File: src/rtl/dmem_pkg.sv
// Shared constants and types for the data-memory arbiter.
// Memory geometry, requester limit and lock-state encoding.
package dmem_pkg;

    localparam int ADDR_W    = 6;
    localparam int DATA_W    = 32;
    localparam int MEM_DEPTH = 64;
    localparam int MAX_REQ   = 4;

    typedef enum logic {
        ST_IDLE,
        ST_LOCKED
    } lock_state_e;

endpackage

File: src/rtl/dmem_arbiter_rr_pick.sv
// Rotating priority picker.
// Returns a one-hot grant: first set request at or after ptr, with wrap.
module rr_pick #(
    parameter int N     = 2,
    parameter int PTR_W = 1
) (
    input  logic [N-1:0]     i_req,
    input  logic [PTR_W-1:0] i_ptr,
    output logic [N-1:0]     o_gnt
);

    logic [2*N-1:0] w_dbl;
    logic [N-1:0]   w_rot;
    logic [N-1:0]   w_pick;
    logic [2*N-1:0] w_back;

    // Rotate so ptr lands on bit 0, isolate the lowest set bit,
    // then rotate the winner back to its real position.
    assign w_dbl  = {i_req, i_req} >> i_ptr;
    assign w_rot  = w_dbl[N-1:0];
    assign w_pick = w_rot & (~w_rot + N'(1));
    assign w_back = {w_pick, w_pick} << i_ptr;
    assign o_gnt  = w_back[2*N-1:N];

endmodule

File: src/rtl/dmem_arbiter.sv
// Round-robin arbiter for the shared single-port data memory.
// Registered command bus, tagged read return, bounded burst lock.
module dmem_arbiter
    import dmem_pkg::*;
#(
    parameter int NUM_REQ   = 2,
    parameter int MAX_BURST = 4
) (
    input  logic                      i_clk,
    input  logic                      i_rst,
    input  logic [NUM_REQ-1:0]        i_req,
    input  logic [NUM_REQ-1:0]        i_we,
    input  logic [NUM_REQ-1:0]        i_lock,
    input  logic [NUM_REQ*ADDR_W-1:0] i_addr,
    input  logic [NUM_REQ*DATA_W-1:0] i_wdata,
    output logic [NUM_REQ-1:0]        o_gnt,
    output logic [NUM_REQ-1:0]        o_rvalid,
    output logic [DATA_W-1:0]         o_rdata,
    output logic [ADDR_W-1:0]         o_mem_addr,
    output logic [DATA_W-1:0]         o_mem_wdata,
    output logic                      o_mem_read,
    output logic                      o_mem_write,
    input  logic [DATA_W-1:0]         i_mem_rdata
);

    localparam int PTR_W = $clog2(NUM_REQ);
    localparam int CNT_W = $clog2(MAX_BURST) + 1;

    lock_state_e        r_state;
    lock_state_e        w_state_nxt;
    logic [PTR_W-1:0]   r_ptr;
    logic [PTR_W-1:0]   w_ptr_nxt;
    logic [PTR_W-1:0]   r_own;
    logic [PTR_W-1:0]   w_own_nxt;
    logic [CNT_W-1:0]   r_cnt;
    logic [CNT_W-1:0]   w_cnt_nxt;

    logic [NUM_REQ-1:0] w_rr_gnt;
    logic [NUM_REQ-1:0] w_own_hot;
    logic [NUM_REQ-1:0] w_gnt;
    logic               w_lock_hit;
    logic               w_any;
    logic [PTR_W-1:0]   w_gidx;
    logic [PTR_W-1:0]   w_gidx_inc;
    logic [CNT_W-1:0]   w_cnt_eff;
    logic [ADDR_W-1:0]  w_sel_addr;
    logic [DATA_W-1:0]  w_sel_wdata;
    logic               w_sel_we;

    logic [ADDR_W-1:0]  r_mem_addr;
    logic [DATA_W-1:0]  r_mem_wdata;
    logic               r_mem_read;
    logic               r_mem_write;
    logic [NUM_REQ-1:0] r_tag;
    logic [NUM_REQ-1:0] r_rvalid;

    rr_pick #(
        .N     (NUM_REQ),
        .PTR_W (PTR_W)
    ) u_pick (
        .i_req (i_req),
        .i_ptr (r_ptr),
        .o_gnt (w_rr_gnt)
    );

    // A live lock owner that still requests bypasses the rotation.
    assign w_lock_hit = (r_state == ST_LOCKED) && i_req[r_own];
    assign w_own_hot  = NUM_REQ'(1) << r_own;
    assign w_gnt      = i_rst      ? '0        :
                        w_lock_hit ? w_own_hot : w_rr_gnt;
    assign w_any      = |w_gnt;

    // Encode the one-hot grant to an index.
    always_comb begin
        w_gidx = '0;
        for (int i = 0; i < NUM_REQ; i++) begin
            if (w_gnt[i]) w_gidx = PTR_W'(i);
        end
    end

    assign w_gidx_inc  = (w_gidx == PTR_W'(NUM_REQ - 1)) ?
                         '0 : w_gidx + PTR_W'(1);
    assign w_sel_addr  = i_addr[w_gidx*ADDR_W +: ADDR_W];
    assign w_sel_wdata = i_wdata[w_gidx*DATA_W +: DATA_W];
    assign w_sel_we    = i_we[w_gidx];

    // A grant to anyone but a continuing owner starts a fresh burst.
    assign w_cnt_eff = w_lock_hit ? r_cnt : '0;

    // Lock FSM and pointer: next-state decode.
    always_comb begin
        w_state_nxt = r_state;
        w_ptr_nxt   = r_ptr;
        w_own_nxt   = r_own;
        w_cnt_nxt   = r_cnt;
        if (w_any) begin
            if (i_lock[w_gidx] &&
                (w_cnt_eff < CNT_W'(MAX_BURST - 1))) begin
                w_state_nxt = ST_LOCKED;
                w_own_nxt   = w_gidx;
                w_cnt_nxt   = w_cnt_eff + CNT_W'(1);
            end else begin
                w_state_nxt = ST_IDLE;
                w_cnt_nxt   = '0;
                w_ptr_nxt   = w_gidx_inc;
            end
        end else if (r_state == ST_LOCKED && !i_req[r_own]) begin
            w_state_nxt = ST_IDLE;
            w_cnt_nxt   = '0;
        end
    end

    // Lock FSM and pointer: state registers.
    always_ff @(posedge i_clk) begin
        if (i_rst) begin
            r_state <= ST_IDLE;
            r_ptr   <= '0;
            r_own   <= '0;
            r_cnt   <= '0;
        end else begin
            r_state <= w_state_nxt;
            r_ptr   <= w_ptr_nxt;
            r_own   <= w_own_nxt;
            r_cnt   <= w_cnt_nxt;
        end
    end

    // Command stage: launch the granted access and tag it if a read.
    always_ff @(posedge i_clk) begin
        if (i_rst) begin
            r_mem_addr  <= '0;
            r_mem_wdata <= '0;
            r_mem_read  <= 1'b0;
            r_mem_write <= 1'b0;
            r_tag       <= '0;
        end else if (w_any) begin
            r_mem_addr  <= w_sel_addr;
            r_mem_wdata <= w_sel_wdata;
            r_mem_read  <= ~w_sel_we;
            r_mem_write <= w_sel_we;
            r_tag       <= w_gnt & ~i_we;
        end else begin
            r_mem_read  <= 1'b0;
            r_mem_write <= 1'b0;
            r_tag       <= '0;
        end
    end

    // Return stage: memory data arrives now, strobe the issuer.
    always_ff @(posedge i_clk) begin
        if (i_rst) begin
            r_rvalid <= '0;
        end else begin
            r_rvalid <= r_tag;
        end
    end

    assign o_gnt       = w_gnt;
    assign o_rvalid    = r_rvalid;
    assign o_rdata     = i_mem_rdata;
    assign o_mem_addr  = r_mem_addr;
    assign o_mem_wdata = r_mem_wdata;
    assign o_mem_read  = r_mem_read;
    assign o_mem_write = r_mem_write;

endmodule

File: config.mk
export PLATFORM = asap7
export DESIGN_NAME = dmem_arbiter
export DESIGN_NICKNAME = d
export VERILOG_FILES = /design/src/rtl/dmem_pkg.sv /design/src/rtl/dmem_arbiter_rr_pick.sv /design/src/rtl/dmem_arbiter.sv
export SDC_FILE = /design/constraint.sdc
export NUM_CORES = 1
export LEC_CHECK = 0
export BUFFER_PORTS_ARGS = -buffer_cell BUFx4_ASAP7_75t_R
export CAP_MARGIN = 10
export CELL_PAD_IN_SITES_DETAIL_PLACEMENT = 0
export CELL_PAD_IN_SITES_GLOBAL_PLACEMENT = 1
export CORE_MARGIN = 1
export CORE_UTILIZATION = 31
export CORNER = BC
export CTS_BUF_LIST = BUFx4_ASAP7_75t_R BUFx8_ASAP7_75t_R
export CTS_CLUSTER_DIAMETER = 15
export DETAILED_ROUTE_END_ITERATION = 7
export PLACE_DENSITY = 0.84
export SETUP_SLACK_MARGIN = 30.0
export SYNTH_ARGS = -nofsm -noshare
export SYNTH_HDL_FRONTEND = slang
export SYNTH_SLANG_ARGS = --single-unit
File: constraint.sdc
# times in ps, capacitances in fF
create_clock -name i_clk -period 200 [get_ports i_clk]
set_input_delay 0 -clock i_clk [delete_from_list [all_inputs] [get_ports i_clk]]
set_output_delay 0 -clock i_clk [all_outputs]
set_load 3 [all_outputs]
==> impl_metrics.tcl, run 1 <==
set metrics [dict create \
    outcome "finished, final reports clean" \
    cts-root-buf "BUFx4" \
    clk_pin_slew_worst_paths_ps 21 \
    insertion_delay_ps 43 \
    preCtsSetupSlack_ps -1.26 \
    clockBufferDepth 2 \
    fill_cells 611 \
    end_kind "flop" \
    die_h_um 13.3 \
    fmax_ghz 5.15 \
    grt_use_m3_pct 13.3 \
    critPathMostFrequentCell "AO21x2" \
    synthDistinctLibCells 25 \
    synth.net_count 463 \
    skew_ps 3.12 \
    drt_wl_total_um 955 \
    critPathTopFamily "compound AO/OA/AOI/OAI gates" \
    hold_path.class "in2out" \
    routedWlPerCell_um 1.64 \
    worstPathMaxFanout 5 \
    core_area_um2 124 \
    slew_headroom_pct 68.9 \
    yosysSeqAreaShare_pct 36.3 \
    yosysMostFrequentCell "INVx1" \
    synth-async-reset-ratio_pct 0 \
    drv_cap 0 \
    synthCells 347 \
    worstMarginPinSlew_ps 99.4 \
    critPathRequiredTime_ps 242 \
    utilization_pct 47.2 \
    dr.pass1.iters 3 \
    cts_buffers 5 \
    cp-start-kind "flop" \
    ys_warn_count 1 \
    crit_slowest_cell "DFFHQNx1" \
    syn2layout_area_growth_pct 49.1 \
    worstPathCellList "AND2x2 > AO21x2 > AO21x2 > BUFx6f > AO22x2 > OA211x2 > OA21x2" \
    min_period_ps 194 \
    synth_top_cell_by_area "DFFHQNx1" \
    hpwl_um 692 \
    setup_violations 0 \
    post-synth-top-area-fraction_pct 36.3 \
    globalRoutem4Util_pct 2.43 \
    m2_usage_pct 13.4 \
    critPathArrivalTime_ps 236 \
    fin_crit_sh_pct 97.0 \
    critPathKind "reg2reg" \
    worst-path-buf-inv 1 \
    holdWs_ps 0.0610 \
    pwr_density_cell_nw_per_um2 16500 \
    drt-vias-per-instance 5.88 \
    ys_seq_elements 49 \
    post-route-drc-count 0 \
    power.static_leakage_nw 39.7 \
    drive_above_1_share_pct 61.1 \
    synthesis.area_um2 39.3 \
    rr_startpoint "r_state" \
    initial_core_util_pct 31.6 \
    ant_nets 0 \
    track_usage_pct 6.66 \
    r2r_slack_ps 6 \
    grt_max_degree 55 \
    cts.sinks 49 \
    io_buffer_count 127 \
    synthTopCellsByArea "DFFHQNx1 (36%), OA211x2 (12%), AND2x2 (11%)" \
    seq_area_um2 14.3 \
    hold_viol_final 0 \
    max_stage_delay_ps 44 \
    rows 41 \
    synth_ff_type "DFFHQNx1" \
    grt_setup_unrepaired "yes" \
    grt_pass1_wl_um 1530 \
    drt_iter0_markers 56 \
    synth.avg_cell_area_um2 0.113 \
    htree_levels 2 \
    synthTopCellsByCount "INVx1 (51), DFFHQNx1 (49), AND2x2 (48)" \
    worst_slack_ps 6.00 \
    gp_congestion 0.521 \
    cts_tree "done" \
    antenna_cells 0 \
    multi_input_area_um2 18.8 \
    crit_start "r_state" \
    die_x_um 13.3 \
    ios 192 \
    busiest_layer "M2" \
    holdCritStartpoint "i_mem_rdata[21]" \
    final_nets 617 \
    grt_pass1_vias 3374 \
    drv_slew 0 \
    overflow 0 \
    dr_total_vias 3430 \
    peakVddDrop_mv 8.20 \
    die_area_um2 176 \
]
## area by class of cell
type / instances / area share, %
clock buffers: 7 / 1.34
inverters: 53 / 4.03
multi-input cells: 190 / 32.1
flip-flops and latches: 49 / 24.4
well taps: 82 / 4.08
repair buffers: 202 / 34.1
## what timing repair did
item / CTS / global route
resized for setup: 21 / 5
hold buffers: 52 / 1
pin swaps: 4 / 17
endpoints found under the hold margin: 47 / 1
setup buffers: 7 / 2
endpoints found under the setup margin: 46 / 46
gates cloned: 1 / 1
## stage by stage
step | setup TNS (ps) | instance area (um2) | power (mW) | cells
floorplan | 0 | 39.6 | 0.640 | 347
global placement | 0 | 51.7 | 0.730 | 512
detailed placement | -7.12 | 51.7 | 0.731 | 512
CTS | 0 | 58.1 | 0.972 | 579
global route | 0 | 58.7 | 1.00 | 583
finish | 0 | 58.7 | 0.970 | 583
## worst reg2reg max path: cells and delay by family, from the launching register on
family          cells  stage delay [ps]
compound gates      5              114
buf+inv             1               18
flops               1               44
simple gates        1               18
## registers in the layout (all words and copies together) (netlist names)
register     flops
o_mem_addr       6
o_mem_read       1
o_mem_wdata     32
o_mem_write      1
o_rvalid         2
r_cnt            2
r_own            1
r_ptr            1
r_state          1
r_tag            2
## path summary, 6_finish.rpt
| kind | endpoint | cells past startpoint |
|---|---|---|
| max reg2reg | r_cnt[1] | 7 |
| max | r_cnt[1] | 7 |
| min reg2reg | o_rvalid[1] | 1 |
| min | o_rdata[21] | 0 |
## layout by cell type (no fill, tap or decap), types with 2 or more instances in the layout
master	synthesis	final
BUFx4	0	131
BUFx2	46	53
INVx1	51	51
DFFHQNx1	49	49
NAND2x1	41	41
OA211x2	40	40
AO21x1	39	39
AND2x2	48	38
AND2x4	0	10
BUFx6f	4	9
BUFx3	3	9
NOR2x1	4	4
BUFx12f	0	4
OA21x2	3	3
AO21x2	2	2
OR3x1	2	2
AND3x1	2	2
AOI21x1	2	2
BUFx4f	2	2
## per-layer routing
layer  vias up  routed length [um]
M1        1384                   -
M2        1705                 353
M3         199                 441
M4         134                  77
M5           8                  82
M6           0                   0
M7           -                   0
## report_power, final
part / total (mW) / internal [mW] / switching [mW]
clock network: 0.209 / 0.0946 / 0.114
registers: 0.420 / 0.401 / 0.0193
logic: 0.341 / 0.214 / 0.126
total: 0.970 / 0.710 / 0.260
## cell families after synthesis
group	Yosys count	synth area share (%)
flops	49	36.3
compound gates	92	24.6
simple gates	98	21.8
buf+inv	108	17.3
(Power assumes the default switching activity.)
==> run 2, diff against run 1 <==
--- a/config.mk
+++ b/config.mk
@@ -5,17 +5,17 @@
 export SDC_FILE = /design/constraint.sdc
 export NUM_CORES = 1
 export LEC_CHECK = 0
+export ABC_AREA = 1
 export BUFFER_PORTS_ARGS = -buffer_cell BUFx4_ASAP7_75t_R
 export CAP_MARGIN = 10
 export CELL_PAD_IN_SITES_DETAIL_PLACEMENT = 0
 export CELL_PAD_IN_SITES_GLOBAL_PLACEMENT = 1
-export CORE_MARGIN = 1
 export CORE_UTILIZATION = 31
 export CORNER = BC
 export CTS_BUF_LIST = BUFx4_ASAP7_75t_R BUFx8_ASAP7_75t_R
 export CTS_CLUSTER_DIAMETER = 15
 export DETAILED_ROUTE_END_ITERATION = 7
-export PLACE_DENSITY = 0.84
+export PLACE_DENSITY = 0.82
 export SETUP_SLACK_MARGIN = 30.0
 export SYNTH_ARGS = -nofsm -noshare
 export SYNTH_HDL_FRONTEND = slang
==> run 2 against run 1 <==
  * The flow now finishes with violations (hold timing)
  * Register-to-register slack got worse by 6 ps
  * Die area is 5.9% higher
  * Cell count grew 31%
  * First-iteration DRC count rose by 16%
  * Clock skew shrank 0.22 ps
  * Design area increased by 28%
==> impl_metrics.tcl, run 2 <==
set metrics [dict create \
    fin_crit_sh_pct 99.9 \
    clockBufferDepth 2 \
    yosysSeqAreaShare_pct 34.0 \
    synth-async-reset-ratio_pct 0 \
    synthTopCellsByCount "AOI21x1 (86), BUFx2 (53), INVx1 (53)" \
    largest_reg_flops 32 \
    ys_seq_elements 49 \
    synth.net_count 480 \
    synth_ff_type "DFFHQNx1" \
    skew_ps 2.91 \
    critPathArrivalTime_ps 235 \
    drive_above_1_share_pct 57.5 \
    core_area_um2 132 \
    io_buffer_count 127 \
    drt_iter0_markers 65 \
    synthCells 364 \
    dpl_cell_area_um2 56.0 \
    post-route-drc-count 0 \
    worstMarginPinSlew_ps 74.3 \
    hold_path.class "in2reg" \
    slew_headroom_pct 76.8 \
    setup_violations 0 \
    max_stage_delay_ps 47 \
    die_h_um 13.6 \
    track_usage_pct 8.02 \
    cp-start-kind "flop" \
    fin_setup_tns_ps 0 \
    initial_core_util_pct 31.9 \
    end_kind "flop" \
    gp_congestion 0.544 \
    ant_nets 0 \
    final_nets 796 \
    synth_simple_gate_area_share_pct 14.9 \
    drt-vias-per-instance 5.87 \
    critPathMostFrequentCell "NOR2x2" \
    synth_top_cell_by_area "DFFHQNx1" \
    yosysMostFrequentCell "AOI21x1" \
    violations "hold timing" \
    regToRegEndpoint "o_mem_wdata[7]" \
    grt_setup_unrepaired "yes" \
    synth-xor-area-share_pct 0.381 \
    insertion_delay_ps 43 \
    dr_total_vias 4484 \
    r2r_slack_ps 0.1 \
    syn2layout_area_growth_pct 78.1 \
    min_period_ps 200 \
    worstPathMaxFanout 7 \
    die_x_um 13.6 \
    fmax_ghz 5.00 \
    clk_pin_slew_worst_paths_ps 20 \
    ios 192 \
    worst_slack_ps 0.110 \
    grt_pass1_wl_um 1890 \
    synthesis.area_um2 42.1 \
    synth_compound_area_share_pct 34.5 \
    pwr_density_cell_nw_per_um2 16900 \
    hold_viol_final 1 \
    outcome "complete, but fails checks" \
    rr_startpoint "r_own" \
    cts_buffers 5 \
    peakVddDrop_mv 5.07 \
    rr_worst_depth 10 \
    htree_levels 2 \
    crit_start "r_own" \
    synthTopCellsByArea "DFFHQNx1 (34%), AOI21x1 (24%), BUFx2 (9.2%)" \
    holdCritStartpoint "i_wdata[30]" \
    power.static_leakage_nw 46.4 \
    routedWlPerCell_um 1.81 \
    synth.avg_cell_area_um2 0.116 \
    layout_commonest_cell "BUFx2" \
    cts_tree "done" \
    ys_warn_count 1 \
    cts-root-buf "BUFx4" \
    antenna_cells 0 \
    power_mw 1.27 \
    cts.sinks 49 \
    worstPathCellList "BUFx3 > NOR2x2 > OAI21x1 > AOI21x1 > NOR2x2 > NOR2x2 > BUFx6f > BUFx12f > AO21x1 > AOI21x1" \
    drv_cap 0 \
    synthAdderAreaFrac_pct 0 \
    hpwl_um 831 \
    synthDistinctLibCells 19 \
    holdWs_ps -0.713 \
    layout_common_cells "BUFx2 (190), BUFx4 (131), AOI21x1 (86), INVx1 (53), DFFHQNx1 (49)" \
    grt_max_degree 31 \
    preCtsSetupSlack_ps -1.07 \
    final_cell_area_um2 74.9 \
    overflow 0 \
    dr.pass1.iters 4 \
    rows 42 \
    die_area_um2 186 \
    drv_slew 0 \
    post-synth-top-area-fraction_pct 34.0 \
    synth_comb_area_leader "compound AO/OA/AOI/OAI gates" \
    drt_wl_total_um 1380 \
    critPathKind "reg2reg" \
    grt_pass1_vias 4138 \
    critPathRequiredTime_ps 235 \
    crit_slowest_cell "DFFHQNx1" \
    crit_end "o_mem_wdata[7]" \
]
[run 2: cell count changes after synthesis, moves of 36 or more]
cell,before,now
OA211x2,40,0
AND3x1,2,38
AOI21x1,2,86
AND2x2,48,4
NAND2x1,41,5
[run 2: worst min path at each step]
stage	endpoint	slack, ps	cells past startpoint
3_5_place_dp	o_rdata[0]	0.06	0
2_1_floorplan	r_tag[1]	-2	1
4_1_cts	o_mem_addr[4]	-16	4
5_1_grt	o_mem_wdata[30]	-0.5	5
3_3_place_gp	o_rdata[0]	0.06	0
6_report	o_mem_wdata[30]	-0.7	5
[run 2: stage by stage]
step	utilization, %	cells
global route	56.9	764
CTS	52.5	689
floorplan	-	364
detailed placement	42.5	542
finish	56.9	764
global placement	42.5	542
[run 2: layout make-up]
class                      instances  area, um2
timing repair buffer             367       33.5
fill                             625       56.7
clock buffer                       7      0.787
multi-input combinational        201       21.3
tap                               84       2.45
sequential                        49       14.3
inverter                          56       2.58
[run 2: kinds of logic after synthesis]
logic type | count (synthesis)
AOI/OAI and AO/OA | 134
xor gates and xnor gates | 1
buffers and inverters | 114
DFF | 49
and+or+nand+nor | 66
[run 2: repair_timing]
item,in CTS,in global routing
pin swaps,24,10
endpoints found under the hold margin,46,37
setup endpoints to repair,47,48
setup buffers,18,1
gates cloned,6,0
resized for setup,34,9
hold buffers,116,74
[run 2: worst max-delay path: cells and delay by family (launching register included)]
| kind | cells | cell delay (ps) |
|---|---|---|
| flops | 1 | 47 |
| simple gates | 3 | 32 |
| buf+inv | 3 | 54 |
| compound gates | 4 | 56 |
[run 2: routing by layer]
metal  wire (um)  global-route usage [%]  up-vias
M1             -                       -     1787
M2           444                    16.2     2266
M3           704                    17.0      275
M4           126                    2.49      148
M5           104                    3.09        8
M6             1                   0.140        0
M7             0                       0        -
[run 2: report_power, final]
part	total [mW]	leakage, nW	switching (mW)	internal, mW
registers	0.457	7.90	0.0244	0.432
clock network	0.210	0.609	0.115	0.0947
logic	0.601	37.9	0.269	0.333
==> run 3, diff against run 2 <==
==> constraint.sdc (replaced) <==
# times in ps, capacitances in fF
create_clock -name i_clk -period 200 [get_ports i_clk]
set_input_delay 20 -clock i_clk [delete_from_list [all_inputs] [get_ports i_clk]]
set_output_delay 20 -clock i_clk [all_outputs]
set_load 3 [all_outputs]
==> run 3 against run 2 <==
  * The flow finishes with violations (setup timing)
  * Non-clock buffer count down 151
  * Global-route usage down 1.0 points
  * Clock power down 4%
  * Critical path type unchanged
  * Largest power group unchanged
==> impl_metrics.tcl, run 3 (same netlist as run 2, synthesis figures left out) <==
set metrics [dict create \
    min_period_ps 205 \
    end_kind "flop" \
    gp_congestion 0.552 \
    setup_violations 41 \
    dp.cells 542 \
    layout_common_cells "BUFx4 (130), AOI21x1 (86), INVx1 (52), DFFHQNx1 (49), BUFx2 (42)" \
    violations "setup timing" \
    drt_iter0_markers 41 \
    cts_buffers 5 \
    drt_wl_total_um 1090 \
    clk_pin_slew_worst_paths_ps 22 \
    ant_nets 0 \
    cts_tree "done" \
    p_clk_share_pct 17.2 \
    insertion_delay_ps 45 \
    utilization_pct 47.9 \
    skew_ps 3.38 \
    layout_commonest_cell "BUFx4" \
    largest_reg_flops 32 \
    peakVddDrop_mv 5.77 \
    fin_crit_sh_pct 103 \
    cp-start-kind "flop" \
    drv_slew 0 \
    preCtsSetupSlack_ps -1.81 \
    fill_cells 671 \
    final_cell_area_um2 63.1 \
    critPathKind "reg2reg" \
    combPwrFrac_pct 44.0 \
    dr.pass1.iters 3 \
    critPathArrivalTime_ps 243 \
    fmax_ghz 4.87 \
    htree_levels 2 \
    post-route-drc-count 0 \
    syn2layout_area_growth_pct 50.0 \
    routedWlPerCell_um 1.78 \
    holdWs_ps 1.26 \
    grt_max_degree 42 \
    critPathRequiredTime_ps 237 \
    ios 192 \
    die_area_um2 186 \
    worstMarginPinSlew_ps 83.2 \
    core_area_um2 132 \
    dr_total_vias 3641 \
    drive_above_1_share_pct 45.5 \
    rows 42 \
    hold_viol_final 0 \
    cts-root-buf "BUFx4" \
    grt_pass1_wl_um 1660 \
    p_sw_share_pct 33.9 \
    hold_path.class "in2reg" \
    worstPathMaxFanout 9 \
    hpwl_um 823 \
    die_h_um 13.6 \
    fin_setup_tns_ps -117 \
    pwr_density_cell_nw_per_um2 18600 \
    cts.sinks 49 \
    final_nets 645 \
    outcome "complete, but fails checks" \
    track_usage_pct 7.01 \
    slew_headroom_pct 74.0 \
    power_frac_seq_pct 38.8 \
    instances_no_fill 614 \
    power_mw 1.18 \
    initial_core_util_pct 31.9 \
    switchingPower_mw 0.399 \
    drv_cap 0 \
    cell_internal_pwr_mw 0.777 \
    overflow 0 \
    worst_slack_ps -5.35 \
    antenna_cells 0 \
    io_buffer_count 127 \
    drt-vias-per-instance 5.93 \
    grt_pass1_vias 3667 \
    power.static_leakage_nw 38.6 \
    die_x_um 13.6 \
    clockBufferDepth 2 \
    grt_setup_unrepaired "yes" \
    dpl_cell_area_um2 55.9 \
]
## run 3: changes by cell type in the layout (fill, tap and decap cells not counted), moves of 2 or more
| cell | previous run | this run |
|---|---|---|
| BUFx2 | 190 | 42 |
| BUFx3 | 22 | 26 |
| BUFx12f | 6 | 3 |
| BUFx4f | 4 | 1 |
| INVx2 | 2 | 4 |
| INVx4 | 0 | 2 |
## run 3: area by class of cell
class                   instances  area, um2  share of cell area [%]
multi-input cells             201       21.3                    33.7
well taps                      84       2.45                    3.88
flip-flops and latches         49       14.3                    22.6
clock inverters                 3      0.262                   0.416
repair buffers                216       21.8                    34.5
clock buffers                   5      0.510                   0.809
inverters                      56       2.54                    4.02
## run 3: repair_timing
action / 4_1_cts / 5_1_grt
hold buffers: 42 / 0
setup buffers: 8 / 10
endpoints found under the hold margin: 41 / 0
pin swaps: 5 / 34
cloned: 1 / 3
setup endpoints to repair: 47 / 48
gates resized for setup: 15 / 18
## run 3: critical path: stages (launching register included)
cell	delay, ps
DFFHQNx1	41
BUFx3	21
AND2x4	15
OAI21x1	14
AOI21x1	12
NOR2x2	13
NOR2x2	16
BUFx6f	18
BUFx6f	14
AO21x1	19
AOI21x1	9
## run 3: per-layer routing
metal  track usage (%)  vias to the layer above  routed length (um)
M1                   -                     1486                   -
M2                14.5                     1795                 390
M3                13.7                      214                 495
M4                2.78                      136                 118
M5                3.24                       10                  86
M6               0.210                        0                   1
M7                   0                        -                   0
## run 3: final timing paths
check / slack (ps) / cells after the start / end / startpoint
min: 1 / 4 / o_mem_wdata[21] / i_wdata[53]
max: -5 / 10 / o_mem_wdata[26] / r_own
max reg2reg: -5 / 10 / o_mem_wdata[26] / r_own
min reg2reg: 32 / 1 / o_rvalid[1] / r_tag[1]
## run 3: power groups by stage
stage / clock [mW] / combinational, mW / sequential, mW
after floorplan: 0 / 0.299 / 0.469
after global placement: 0 / 0.440 / 0.471
after detailed placement: 0 / 0.443 / 0.472
after CTS: 0.208 / 0.484 / 0.457
after global routing: 0.218 / 0.540 / 0.460
final: 0.202 / 0.518 / 0.457
